**src/rtl/eeg_pkg.sv**
```systemverilog
// Shared definitions for the synthetic P300 generator and the P300 detector:
// FSM state encoding, default signal levels and saturating ramp helpers.
package eeg_pkg;

    localparam logic [2:0] ST_IDLE_ENC = 3'd0;
    localparam logic [2:0] ST_LAT_ENC  = 3'd1;
    localparam logic [2:0] ST_RISE_ENC = 3'd2;
    localparam logic [2:0] ST_HOLD_ENC = 3'd3;
    localparam logic [2:0] ST_FALL_ENC = 3'd4;

    typedef enum logic [2:0] {
        ST_IDLE = ST_IDLE_ENC,
        ST_LAT  = ST_LAT_ENC,
        ST_RISE = ST_RISE_ENC,
        ST_HOLD = ST_HOLD_ENC,
        ST_FALL = ST_FALL_ENC
    } state_e;

    localparam int BASELINE_DEF = 50;
    localparam int RISE_THR     = 70;
    localparam int FALL_THR     = 60;
    localparam int DET_TIMEOUT  = 300;

    // 9-bit intermediates keep the ramp from wrapping past either rail.
    function automatic logic [7:0] sat_add(input logic [7:0] v, input logic [8:0] step,
                                           input logic [7:0] ceil);
        logic [8:0] s;
        s = {1'b0, v} + step;
        return (s >= {1'b0, ceil}) ? ceil : s[7:0];
    endfunction

    function automatic logic [7:0] sat_sub(input logic [7:0] v, input logic [8:0] step,
                                           input logic [7:0] floor_v);
        logic [8:0] d;
        d = {1'b0, v} - step;
        return (d[8] || (d[7:0] < floor_v)) ? floor_v : d[7:0];
    endfunction

endpackage

```
**src/rtl/eeg_p300_synth_if.sv**
```systemverilog
// Trigger / sample-stream bundle between the P300 generator and its consumer.
interface eeg_p300_synth_if;
    logic       trigger;
    logic [7:0] eeg_signal;
    logic       sample_valid;
    logic       busy;
    logic       done;

    modport master (
        output trigger,
        input  eeg_signal, sample_valid, busy, done
    );

    modport slave (
        input  trigger,
        output eeg_signal, sample_valid, busy, done
    );
endinterface

```
**src/rtl/eeg_sample_tick.sv**
```systemverilog
// Free-running sample-rate divider; tick is high while the count sits at DIV-1.
module eeg_sample_tick #(
    parameter int DIV = 4
) (
    input  logic clk,
    input  logic reset,
    input  logic clr,
    output logic tick
);
    localparam int            CW   = (DIV > 1) ? $clog2(DIV) : 1;
    localparam logic [CW-1:0] LAST = CW'(DIV - 1);

    logic [CW-1:0] count_q, count_d;

    assign tick = (count_q == LAST);

    always_comb begin
        count_d = count_q + CW'(1);
        if (clr || tick) begin
            count_d = '0;
        end
    end

    always_ff @(posedge clk) begin
        if (reset) begin
            count_q <= '0;
        end else begin
            count_q <= count_d;
        end
    end
endmodule

```
**src/rtl/eeg_p300_synth.sv**
```systemverilog
// Synthetic P300 generator: on trigger, emits baseline latency, linear rise,
// peak hold and linear decay as an 8-bit sample stream paced by a divider.
module eeg_p300_synth
    import eeg_pkg::*;
#(
    parameter int DIV      = 4,
    parameter int BASELINE = BASELINE_DEF,
    parameter int PEAK_AMP = 90,
    parameter int STEP     = 5,
    parameter int LATENCY  = 60,
    parameter int HOLD     = 8
) (
    input  logic               clk,
    input  logic               reset,
    eeg_p300_synth_if.slave    bus
);
    localparam logic [7:0]  BASE_L    = 8'(BASELINE);
    localparam logic [7:0]  PEAK_L    = 8'(PEAK_AMP);
    localparam logic [8:0]  STEP_L    = 9'(STEP);
    localparam logic [15:0] LAT_LAST  = 16'(LATENCY - 1);
    localparam logic [15:0] HOLD_LAST = 16'(HOLD - 1);

    state_e      state_q, state_d;
    logic [15:0] cnt_q, cnt_d;
    logic [7:0]  eeg_q, eeg_d;
    logic        valid_q;
    logic        busy_q, busy_d;
    logic        done_q, done_d;
    logic        accept;
    logic        tick;

    // Acceptance realigns the divider so tick k lands exactly k*DIV cycles later.
    eeg_sample_tick #(.DIV(DIV)) u_tick (
        .clk   (clk),
        .reset (reset),
        .clr   (accept),
        .tick  (tick)
    );

    always_comb begin
        state_d = state_q;
        cnt_d   = cnt_q;
        eeg_d   = eeg_q;
        done_d  = 1'b0;
        accept  = 1'b0;
        case (state_q)
            ST_IDLE: begin
                eeg_d = BASE_L;
                if (bus.trigger) begin
                    accept  = 1'b1;
                    state_d = ST_LAT;
                    cnt_d   = '0;
                end
            end
            ST_LAT: begin
                if (tick) begin
                    if (cnt_q == LAT_LAST) begin
                        state_d = ST_RISE;
                    end else begin
                        cnt_d = cnt_q + 16'd1;
                    end
                end
            end
            ST_RISE: begin
                if (tick) begin
                    eeg_d = sat_add(eeg_q, STEP_L, PEAK_L);
                    if (eeg_d == PEAK_L) begin
                        state_d = ST_HOLD;
                        cnt_d   = '0;
                    end
                end
            end
            ST_HOLD: begin
                eeg_d = PEAK_L;
                if (tick) begin
                    if (cnt_q == HOLD_LAST) begin
                        state_d = ST_FALL;
                    end else begin
                        cnt_d = cnt_q + 16'd1;
                    end
                end
            end
            ST_FALL: begin
                if (tick) begin
                    eeg_d = sat_sub(eeg_q, STEP_L, BASE_L);
                    if (eeg_d == BASE_L) begin
                        state_d = ST_IDLE;
                        done_d  = 1'b1;
                    end
                end
            end
            default: begin
                state_d = ST_IDLE;
                eeg_d   = BASE_L;
            end
        endcase
        busy_d = (state_d != ST_IDLE);
    end

    always_ff @(posedge clk) begin
        if (reset) begin
            state_q <= ST_IDLE;
            cnt_q   <= '0;
            eeg_q   <= BASE_L;
            valid_q <= 1'b0;
            busy_q  <= 1'b0;
            done_q  <= 1'b0;
        end else begin
            state_q <= state_d;
            cnt_q   <= cnt_d;
            eeg_q   <= eeg_d;
            valid_q <= tick;
            busy_q  <= busy_d;
            done_q  <= done_d;
        end
    end

    assign bus.eeg_signal   = eeg_q;
    assign bus.sample_valid = valid_q;
    assign bus.busy         = busy_q;
    assign bus.done         = done_q;
endmodule

```
**src/flat_wrapper.sv**
```systemverilog
// flat-port wrapper written by rule: the top's interface ports become plain ports
module eeg_p300_synth_flat import eeg_pkg::*;
#(
    parameter int DIV      = 4,
    parameter int BASELINE = BASELINE_DEF,
    parameter int PEAK_AMP = 90,
    parameter int STEP     = 5,
    parameter int LATENCY  = 60,
    parameter int HOLD     = 8
)
  (clk, reset, bus_trigger, bus_eeg_signal, bus_sample_valid, bus_busy, bus_done);
  eeg_p300_synth_if bus_i ();
  input  logic clk;
  input  logic reset;
  input wire logic [$bits(bus_i.trigger)-1:0] bus_trigger;
  output wire logic [$bits(bus_i.eeg_signal)-1:0] bus_eeg_signal;
  output wire logic [$bits(bus_i.sample_valid)-1:0] bus_sample_valid;
  output wire logic [$bits(bus_i.busy)-1:0] bus_busy;
  output wire logic [$bits(bus_i.done)-1:0] bus_done;
  assign bus_i.trigger = bus_trigger;
  assign bus_eeg_signal = bus_i.eeg_signal;
  assign bus_sample_valid = bus_i.sample_valid;
  assign bus_busy = bus_i.busy;
  assign bus_done = bus_i.done;
  eeg_p300_synth #(.DIV(DIV), .BASELINE(BASELINE), .PEAK_AMP(PEAK_AMP), .STEP(STEP), .LATENCY(LATENCY), .HOLD(HOLD)) u_core (.clk(clk), .reset(reset), .bus(bus_i));
endmodule
```
**config.mk**
```make
export PLATFORM = asap7
export DESIGN_NAME = eeg_p300_synth_flat
export DESIGN_NICKNAME = d
export VERILOG_FILES = /design/src/rtl/eeg_pkg.sv /design/src/rtl/eeg_p300_synth_if.sv /design/src/rtl/eeg_sample_tick.sv /design/src/rtl/eeg_p300_synth.sv /design/src/flat_wrapper.sv
export SDC_FILE = /design/constraint.sdc
export NUM_CORES = 1
export LEC_CHECK = 0
export ABC_AREA = 1
export BUFFER_PORTS_ARGS = -buffer_cell BUFx2_ASAP7_75t_R
export CORE_AREA = 0.8 0.8 9.5 9.7
export CORNER = WC
export CTS_BUF_LIST = BUFx4_ASAP7_75t_R
export CTS_CLUSTER_SIZE = 24
export DETAILED_ROUTE_END_ITERATION = 8
export DIE_AREA = 0 0 10.3 10.5
export GPL_TIMING_DRIVEN = 0
export HOLD_SLACK_MARGIN = 12.0
export MAX_ROUTING_LAYER = M5
export SYNTH_ARGS = -nofsm -noshare
export SYNTH_HDL_FRONTEND = slang
export SYNTH_SLANG_ARGS = --single-unit
```
**constraint.sdc**
```tcl
# times in ps, capacitances in fF
create_clock -name clk -period 652 [get_ports clk]
set_input_delay 130.4 -clock clk [delete_from_list [all_inputs] [get_ports clk]]
set_output_delay 130.4 -clock clk [all_outputs]
set_load 10 [all_outputs]
```
==> results of run 1 <==
==> path summary, 6_finish.rpt <==
path / endpoint / startpoint
worst min-delay path: u_core.state_q[1] / reset
worst max-delay path: u_core.cnt_q[5] / u_core.bus.eeg_signal[0]
worst max register to register: u_core.cnt_q[5] / u_core.bus.eeg_signal[0]
worst min register to register: u_core.u_tick.count_q[1] / u_core.u_tick.count_q[1]
==> metal layers <==
metal	routed length [µm]	global-route usage	up-vias
M1	-	-	951
M2	241	0.146	1237
M3	280	0.142	47
M4	20	0.0187	15
M5	12	0.0194	0
M6	0	-	0
M7	0	-	-
==> report_power, final <==
group / leakage [µW] / total (µW) / switching (µW) / internal [µW]
logic: 0.368 / 19.9 / 12.6 / 6.91
clock network: 0.0107 / 29.0 / 17.0 / 12.0
registers: 0.0846 / 47.8 / 0.832 / 46.9
==> cell type report <==
class,count,area [µm²]
timing repair buffer,13,0.948
clock buffer,5,0.510
clock inverter,3,0.190
buffer,8,0.816
fill,461,38.1
sequential,32,9.33
tap,64,1.87
multi-input combinational,200,21.0
inverter,43,1.94
==> critical path: stages, from the launching register on <==
cell	delay (ps)
DFFHQNx1	113
OAI21x1	57
AND3x4	60
NAND2x2	22
NAND3x2	30
OAI21x1	38
AOI21x1	28
BUFx6f	41
BUFx6f	38
NAND2x1	21
NAND2x1	18
AND3x2	43
==> registers in the layout, summed over array words and instances, names as in the netlist <==
| name | count |
|---|---|
| u_core.bus.done | 1 |
| u_core.u_tick.count_q | 2 |
| u_core.bus.eeg_signal | 8 |
| u_core.bus.busy | 1 |
| u_core.cnt_q | 16 |
| u_core.bus.sample_valid | 1 |
| u_core.state_q | 3 |
==> metrics by stage <==
step	cell area [µm²]	hold WS, ps	cells	worst slack, ps	utilization
5_1_grt	36.6	72.1	368	94.7	0.490
4_1_cts	36.6	74.3	368	116	0.490
3_5_place_dp	35.9	98.3	360	119	0.481
2_1_floorplan	33.1	95.1	283	128	-
6_report	36.6	74.1	368	119	0.490
3_3_place_gp	35.9	97.7	360	117	0.481
==> layout by cell type (no fill, tap or decap), types with 2 or more instances in the layout <==
| cell type | count |
|---|---|
| INVx1 | 39 |
| NAND2x1 | 32 |
| DFFHQNx1 | 32 |
| NOR2x1 | 30 |
| OAI21x1 | 19 |
| AOI21x1 | 19 |
| BUFx2 | 17 |
| AND2x2 | 17 |
| AO21x1 | 14 |
| AND3x1 | 12 |
| OA21x2 | 9 |
| OR3x1 | 8 |
| INVx2 | 6 |
| XOR2x2 | 6 |
| NAND3x1 | 6 |
| NOR3x1 | 6 |
| AND3x2 | 5 |
| BUFx4 | 5 |
| AND4x1 | 4 |
| NOR2x2 | 4 |
| BUFx6f | 3 |
| OR4x1 | 2 |
| OR2x2 | 2 |
==> cells by family after synthesis <==
kind of cell              Yosys count  share of synthesized area
and+or+nand+nor                   132                      0.401
AOI/OAI and AO/OA                  62                      0.205
DFF                                32                      0.282
buffers and inverters              51                     0.0833
xor gates and xnor gates            6                     0.0291
==> results.py, run 1 <==
metrics = {
    "sta": {
        "fmax_ghz": 1.88,
        "fin_crit_ps": 533,
        "slew_headroom": 0.566,
        "skew_ps": 5.13,
        "worst_slew_pin_slew_ps": 139,
        "rsz0062_at_grt": "false",
        "setup_violations": 0,
        "fin_setup_tns_ps": 0,
        "min_period_over_period": 0.817,
        "hold_violations": 0,
        "finalMaxSlewViolations": 0,
    },
    "synth": {
        "syn_inst": 283,
        "async_flop_share": 0,
        "ys_ff_latch": 32,
        "synth_top_area_cell": "DFFHQNx1",
        "synth_common_cells": "INVx1 (39), DFFHQNx1 (32), NAND2x1 (32)",
        "yosysSeqAreaShare": 0.282,
        "yosys.area.top_type_share": 0.282,
        "yosys_warnings": 1,
        "yosysMostFrequentCell": "INVx1",
        "synthTopCellsByArea": "DFFHQNx1 (28%), NAND2x1 (8.5%), NOR2x1 (7.9%)",
        "synth_nets": 286,
        "ys.flop_type": "DFFHQNx1",
        "syn-cell-area_um2": 33.1,
        "syn_avg_cell_area_um2": 0.117,
        "synth_cell_type_count": 28,
    },
    "routing": {
        "vias": 2250,
        "totalWireLength_um": 556,
        "ant_nets": 0,
        "detail_route.wl_per_cell_um": 1.51,
        "dr.pass1.iters": 2,
        "via_per_inst": 6.11,
        "first_iter_violations": 32,
        "post-route-drc-count": 0,
    },
    "power_and_ir_drop": {
        "vdd.ir_drop.worst_mv": 0.715,
        "leakage_uw": 0.464,
        "power.density_nw_per_um2": 2640,
        "power.total_uw": 96.7,
    },
    "grt": {
        "grt_overflow": 0,
        "grt_usage": 0.0879,
        "grt_pass1_wl_um": 951,
        "grt_max_degree": 11,
        "first_global_vias": 2168,
    },
    "cts": {
        "cts_buffer_depth": 2,
        "cts_root_buf": "BUFx4",
        "htreeDepth": 2,
        "hold_buffers": 0,
        "ctsResizeCount": 0,
        "cts-buffers-inserted": 5,
        "cts_tree": "done",
        "clk_latency_ps": 80,
        "clock_sink_count": 32,
        "cts_setup_buffers": 0,
        "clk_pin_slew_worst_paths_ps": 33,
    },
    "cells_and_area": {
        "nets": 306,
        "layout-drive-gt1-share": 0.263,
        "syn_to_final_growth_pct": 10.6,
        "diodes": 0,
    },
    "die": {
        "die_y_um": 10.5,
        "die_w_um": 10.3,
        "start_util": 0.443,
        "coreArea_um2": 74.6,
        "core.rowCount": 32,
        "die-area_um2": 108,
        "io_pins": 14,
    },
    "worst_setup_path": {
        "worstSetupPathType": "register to register",
        "cp.required_ps": 713,
        "worstPathArrival_ps": 594,
        "cp_max_fo": 10,
        "reg2reg_depth": 11,
        "end_kind": "register",
        "regToRegSetupSlack_ps": 119,
        "setup.worst_path.start_class": "register",
    },
    "place": {
        "io_buffers": 13,
        "dp_hpwl_um": 427,
        "place_congestion": 0.617,
    },
    "worst_hold_path": {
        "hold_depth": 2,
        "min_path_type": "primary input to register",
    },
    "run_status": {
        "status": "finished, final reports clean",
    },
    "run": {
        "maxCapViolations": 0,
    },
}
(Power assumes the default switching activity.)
==> run 2, diff against run 1 <==
--- a/config.mk
+++ b/config.mk
@@ -5,14 +5,14 @@
 export SDC_FILE = /design/constraint.sdc
 export NUM_CORES = 1
 export LEC_CHECK = 0
-export ABC_AREA = 1
+export ABC_AREA = 0
 export BUFFER_PORTS_ARGS = -buffer_cell BUFx2_ASAP7_75t_R
-export CORE_AREA = 0.8 0.8 9.5 9.7
+export CORE_AREA = 0.8 0.8 9.7 9.9
 export CORNER = WC
 export CTS_BUF_LIST = BUFx4_ASAP7_75t_R
 export CTS_CLUSTER_SIZE = 24
 export DETAILED_ROUTE_END_ITERATION = 8
-export DIE_AREA = 0 0 10.3 10.5
+export DIE_AREA = 0 0 10.5 10.7
 export GPL_TIMING_DRIVEN = 0
 export HOLD_SLACK_MARGIN = 12.0
 export MAX_ROUTING_LAYER = M5
==> constraint.sdc (replaced) <==
# times in ps, capacitances in fF
create_clock -name clk -period 458 [get_ports clk]
set_input_delay 91.6 -clock clk [delete_from_list [all_inputs] [get_ports clk]]
set_output_delay 91.6 -clock clk [all_outputs]
set_load 10 [all_outputs]
==> results.py, run 2 <==
metrics = {
    "run_status": {
        "status": "finished, final reports clean",
    },
    "cells_and_area": {
        "layout_commonest_cell": "BUFx2",
        "nets": 314,
        "stdcell_area_um2": 39.0,
        "final_cells": 377,
        "regMostFlops": "u_core.cnt_q",
        "syn_to_final_growth_pct": 13.3,
        "largest_register_ffs": 16,
        "diodes": 0,
        "final_cell_mix": "BUFx2 (42), DFFHQNx1 (32), INVx1 (27)",
        "fin_util": 0.494,
        "layout-drive-gt1-share": 0.431,
    },
    "sta": {
        "fmax_ghz": 2.22,
        "setup_violations": 0,
        "fin_setup_tns_ps": 0,
        "fin_crit_ps": 450,
        "rsz0062_at_grt": "true",
        "holdWs_ps": 86.2,
        "hold_violations": 0,
        "min_period_over_period": 0.983,
        "slew_headroom": 0.729,
        "worst_slew_pin_slew_ps": 86.6,
        "skew_ps": 3.84,
        "finalMaxSlewViolations": 0,
    },
    "die": {
        "start_util": 0.436,
        "io_pins": 14,
        "die-area_um2": 112,
        "die_y_um": 10.7,
        "coreArea_um2": 78.9,
        "die_w_um": 10.5,
        "core.rowCount": 33,
    },
    "synth": {
        "synth_nets": 283,
        "ys.flop_type": "DFFHQNx1",
        "synth_common_cells": "DFFHQNx1 (32), INVx1 (27), AND2x2 (25)",
        "yosysMostFrequentCell": "DFFHQNx1",
        "syn_inst": 280,
        "yosys.area.top_type_share": 0.271,
        "yosysSeqAreaShare": 0.271,
        "synthTopCellsByArea": "DFFHQNx1 (27%), AND2x2 (6.4%), OR3x1 (5.3%)",
        "synth_cell_type_count": 36,
        "yosys_warnings": 1,
        "synth_top_area_cell": "DFFHQNx1",
        "syn_avg_cell_area_um2": 0.123,
        "ys_ff_latch": 32,
        "syn-cell-area_um2": 34.4,
        "async_flop_share": 0,
    },
    "grt": {
        "grt_overflow": 0,
        "grt_max_degree": 11,
        "grt_pass1_wl_um": 1130,
        "first_global_vias": 2412,
        "grt_usage": 0.101,
    },
    "worst_setup_path": {
        "path_depth": 6,
        "end_kind": "register",
        "cp_top_family": "simple AND/OR/NAND/NOR gates",
        "reg2reg_depth": 6,
        "r2r_end": "u_core.cnt_q[12]",
        "cp_slowest_cell": "OR5x1",
        "setup.worst_path.start_class": "register",
        "worst_path_most_repeated_cell": "OR3x1",
        "cp.required_ps": 531,
        "critPathMaxStageDelay_ps": 98,
        "reg2reg_from": "u_core.cnt_q[0]",
        "regToRegSetupSlack_ps": 8,
        "critPathCapture": "u_core.cnt_q[12]",
        "critPathLaunch": "u_core.cnt_q[0]",
        "cp_max_fo": 7,
        "path_cells": "BUFx2 > OR3x1 > OR5x1 > OA21x2 > OR3x1 > AO33x2",
        "worstSetupPathType": "register to register",
        "worstPathArrival_ps": 523,
        "critPathBufInv": 1,
    },
    "cts": {
        "cts-buffers-inserted": 5,
        "cts_root_buf": "BUFx4",
        "clk_latency_ps": 77,
        "clk_pin_slew_worst_paths_ps": 30,
        "cts_tree": "done",
        "clock_sink_count": 32,
        "hold_buffers": 0,
        "htreeDepth": 2,
        "cts_buffer_depth": 2,
    },
    "routing": {
        "vias": 2645,
        "wl_m4_um": 48,
        "totalWireLength_um": 692,
        "dr.pass1.iters": 4,
        "first_iter_violations": 60,
        "post-route-drc-count": 0,
        "ant_nets": 0,
        "detail_route.wl_per_cell_um": 1.84,
        "wl_m3_um": 313,
        "drt-m2-wl_um": 314,
        "via_per_inst": 7.02,
    },
    "place": {
        "place_congestion": 0.656,
        "placed_area_um2": 37.3,
        "dp_hpwl_um": 504,
        "placed_cells": 359,
        "io_buffers": 13,
    },
    "run": {
        "maxCapViolations": 0,
    },
    "worst_hold_path": {
        "min_path_type": "primary input to register",
    },
    "power_and_ir_drop": {
        "power.density_nw_per_um2": 3450,
        "vdd.ir_drop.worst_mv": 1.03,
        "leakage_uw": 0.513,
    },
}
[run 2: final cells by class]
class,instances,area [µm²]
Clock inverter,1,0.0583
Inverter,27,1.18
Timing Repair Buffer,24,1.75
Buffer,24,2.10
Multi-Input combinational cell,197,22.0
Sequential cell,32,9.33
Fill cell,418,39.9
Tap cell,66,1.92
Clock buffer,6,0.612
[run 2: cells by family (layout without fill, tap and decap cells)]
family,Yosys count,in the layout,synth area share
AND/OR/NAND/NOR,127,127,0.348
AO/OA/AOI/OAI,65,65,0.266
buffers and inverters,51,82,0.0907
flip-flops,32,32,0.271
XOR/XNOR,5,5,0.0233
[run 2: per-layer routing]
metal  track usage  up-vias  part of all wire
M1               -     1074                 -
M6               -        0                 0
M4          0.0184       19             0.069
M2           0.201     1442              0.45
M7               -        -                 0
M5          0.0175        0             0.022
M3           0.141      110              0.45
[run 2: what timing repair did]
action,in CTS,in global routing
resized for setup,2,6
gates cloned,0,0
setup endpoints to repair,14,6
pin swaps,1,2
setup buffers,4,7
[run 2: report_power, final]
group          internal [µW]  total, µW  leakage (µW)  switching, µW
logic                   11.2       26.8         0.418           15.1
clock network           18.9       39.9        0.0106           21.1
registers               66.6       67.6        0.0845          0.881
total                   96.7        134         0.513           37.1
[run 2: worst min path at each step]
stage,from,end,slack [ps],depth (start not counted)
floorplan,u_core.cnt_q[10],u_core.cnt_q[10],89,1
global placement,u_core.cnt_q[10],u_core.cnt_q[10],94,1
detailed placement,u_core.cnt_q[10],u_core.cnt_q[10],96,1
CTS,reset,u_core.bus.eeg_signal[6],85,3
global route,reset,u_core.bus.eeg_signal[6],87,3
finish,reset,u_core.bus.eeg_signal[6],86,3
[run 2: stage by stage]
step / total power [µW] / setup WS (ps)
after global placement: 96.4 / -22.7
final: 134 / 7.93
after global routing: 139 / -1.23
after CTS: 135 / 3.11
after detailed placement: 96.3 / -20.2
after floorplan: 92.6 / 9.24
[run 2: worst reg2reg max path: stages, from the launching register on]
cell and delay [ps]:
DFFHQNx1 75, BUFx2 49, OR3x1 69, OR5x1 99, OA21x2 48, OR3x1 44
AO33x2 62
==> run 3, diff against run 2 <==
==> constraint.sdc (replaced) <==
# times in ps, capacitances in fF
create_clock -name clk -period 520 [get_ports clk]
set_input_delay 104 -clock clk [delete_from_list [all_inputs] [get_ports clk]]
set_output_delay 104 -clock clk [all_outputs]
set_load 10 [all_outputs]
==> results.py, run 3 (synthesis results as in run 2) <==
metrics = {
    "power_and_ir_drop": {
        "power.density_nw_per_um2": 3110,
        "vdd.ir_drop.worst_mv": 0.906,
        "p_sw_uw": 32.7,
        "leakage_uw": 0.484,
        "swShare": 0.277,
        "pwr-share-clk": 0.298,
        "power.total_uw": 118,
        "seq_power_share": 0.505,
        "combPwrFrac": 0.197,
        "p_int_uw": 84.9,
    },
    "cts": {
        "clk_latency_ps": 77,
        "hold_buffers": 0,
        "cts_root_buf": "BUFx4",
        "cts_tree": "done",
        "htreeDepth": 2,
        "clk_pin_slew_worst_paths_ps": 30,
        "cts_buffer_depth": 2,
        "ctsResizeCount": 0,
        "cts-buffers-inserted": 5,
        "clock_sink_count": 32,
        "cts_setup_buffers": 0,
    },
    "worst_setup_path": {
        "worstSetupPathType": "register to register",
        "cp.required_ps": 593,
        "reg2reg_from": "u_core.bus.eeg_signal[1]",
        "critPathLaunch": "u_core.bus.eeg_signal[1]",
        "cp_slowest_cell": "DFFHQNx1",
        "worstPathArrival_ps": 559,
        "path_depth": 6,
        "end_kind": "register",
        "cp_top_family": "compound AO/OA/AOI/OAI gates",
        "reg2reg_depth": 6,
        "critPathMaxStageDelay_ps": 100,
        "setup.worst_path.start_class": "register",
        "path_cells": "AO21x1 > AO221x1 > AO22x1 > NOR2x1 > BUFx2 > AO33x2",
        "cp_max_fo": 10,
        "regToRegSetupSlack_ps": 34,
        "critPathBufInv": 1,
    },
    "sta": {
        "fin_setup_tns_ps": 0,
        "fmax_ghz": 2.06,
        "setup_violations": 0,
        "hold_violations": 0,
        "skew_ps": 3.81,
        "worst_slew_pin_slew_ps": 92.3,
        "slew_headroom": 0.711,
        "rsz0062_at_grt": "false",
        "finalMaxSlewViolations": 0,
        "min_period_over_period": 0.934,
        "fin_crit_ps": 486,
    },
    "cells_and_area": {
        "diodes": 0,
        "layout-drive-gt1-share": 0.397,
        "syn_to_final_growth_pct": 10.3,
        "multi_input_area_um2": 21.9,
        "regMostFlops": "u_core.cnt_q",
        "seq_area_um2": 9.33,
        "final_cells": 366,
        "largest_register_ffs": 16,
        "final_cell_mix": "BUFx2 (32), DFFHQNx1 (32), INVx1 (27)",
        "stdcell_area_um2": 37.9,
        "fin_util": 0.481,
        "n_fill_cell": 409,
        "nets": 303,
    },
    "routing": {
        "via_per_inst": 7.10,
        "ant_nets": 0,
        "detail_route.wl_per_cell_um": 1.85,
        "post-route-drc-count": 0,
        "first_iter_violations": 57,
        "vias": 2600,
        "dr.pass1.iters": 3,
        "totalWireLength_um": 678,
    },
    "grt": {
        "grt_overflow": 0,
        "grt_pass1_wl_um": 1120,
        "grt_max_degree": 11,
        "grt_usage": 0.100,
        "first_global_vias": 2381,
    },
    "die": {
        "core.rowCount": 33,
        "die_w_um": 10.5,
        "die_y_um": 10.7,
        "start_util": 0.436,
        "die-area_um2": 112,
        "io_pins": 14,
        "coreArea_um2": 78.9,
    },
    "place": {
        "placed_cells": 359,
        "io_buffers": 13,
        "dp_hpwl_um": 504,
        "placed_area_um2": 37.3,
        "place_congestion": 0.656,
    },
    "worst_hold_path": {
        "min_path_type": "register to register",
        "hold_depth": 1,
        "min_from": "u_core.cnt_q[10]",
    },
    "run": {
        "maxCapViolations": 0,
    },
    "run_status": {
        "status": "finished, final reports clean",
    },
}
run 3: cell types whose count changed in the layout (fill, tap and decap cells not counted), sizes merged:
cell / previous run / this run
BUF: 54 / 43
run 3: final timing paths:
check / to
min reg2reg: u_core.cnt_q[10]
max: u_core.cnt_q[13]
min: u_core.cnt_q[10]
max reg2reg: u_core.cnt_q[13]
run 3: worst register-to-register path, stage by stage, from the launching register on:
cell and delay, ps:
DFFHQNx1 100, AO21x1 62, AO221x1 81, AO22x1 74
NOR2x1 33, BUFx2 58, AO33x2 74
run 3: power groups by stage:
stage	Sequential (µW)	Combinational (µW)	Clock, µW
4_1_cts	59.6	23.2	36.1
2_1_floorplan	61.7	19.9	0
5_1_grt	59.6	24.3	38.3
3_5_place_dp	61.8	23.1	0
3_3_place_gp	61.8	23.1	0
6_report	59.6	23.2	35.2
run 3: stage by stage:
step	worst slack, ps	hold WS, ps
2_1_floorplan	71.2	89.1
3_3_place_gp	39.3	94.2
3_5_place_dp	41.8	95.6
4_1_cts	36.8	96.3
5_1_grt	14.3	99.7
6_report	34.1	95.5
run 3: area by class of cell:
cell class / instances / share of cell area
Sequential cell: 32 / 0.246
Inverter: 27 / 0.0311
Clock buffer: 6 / 0.0161
Clock inverter: 1 / 0.00154
Buffer: 24 / 0.0511
Multi-Input combinational cell: 197 / 0.578
Timing Repair Buffer: 13 / 0.0250
Tap cell: 66 / 0.0507
run 3: routing by layer:
metal	part of all wire	routed length (µm)	up-vias	track usage
M7	0	0	-	-
M6	0	0	0	-
M5	0.022	15	0	0.0171
M4	0.059	40	17	0.0184
M3	0.45	306	102	0.140
M2	0.47	316	1429	0.199
M1	-	-	1052	-
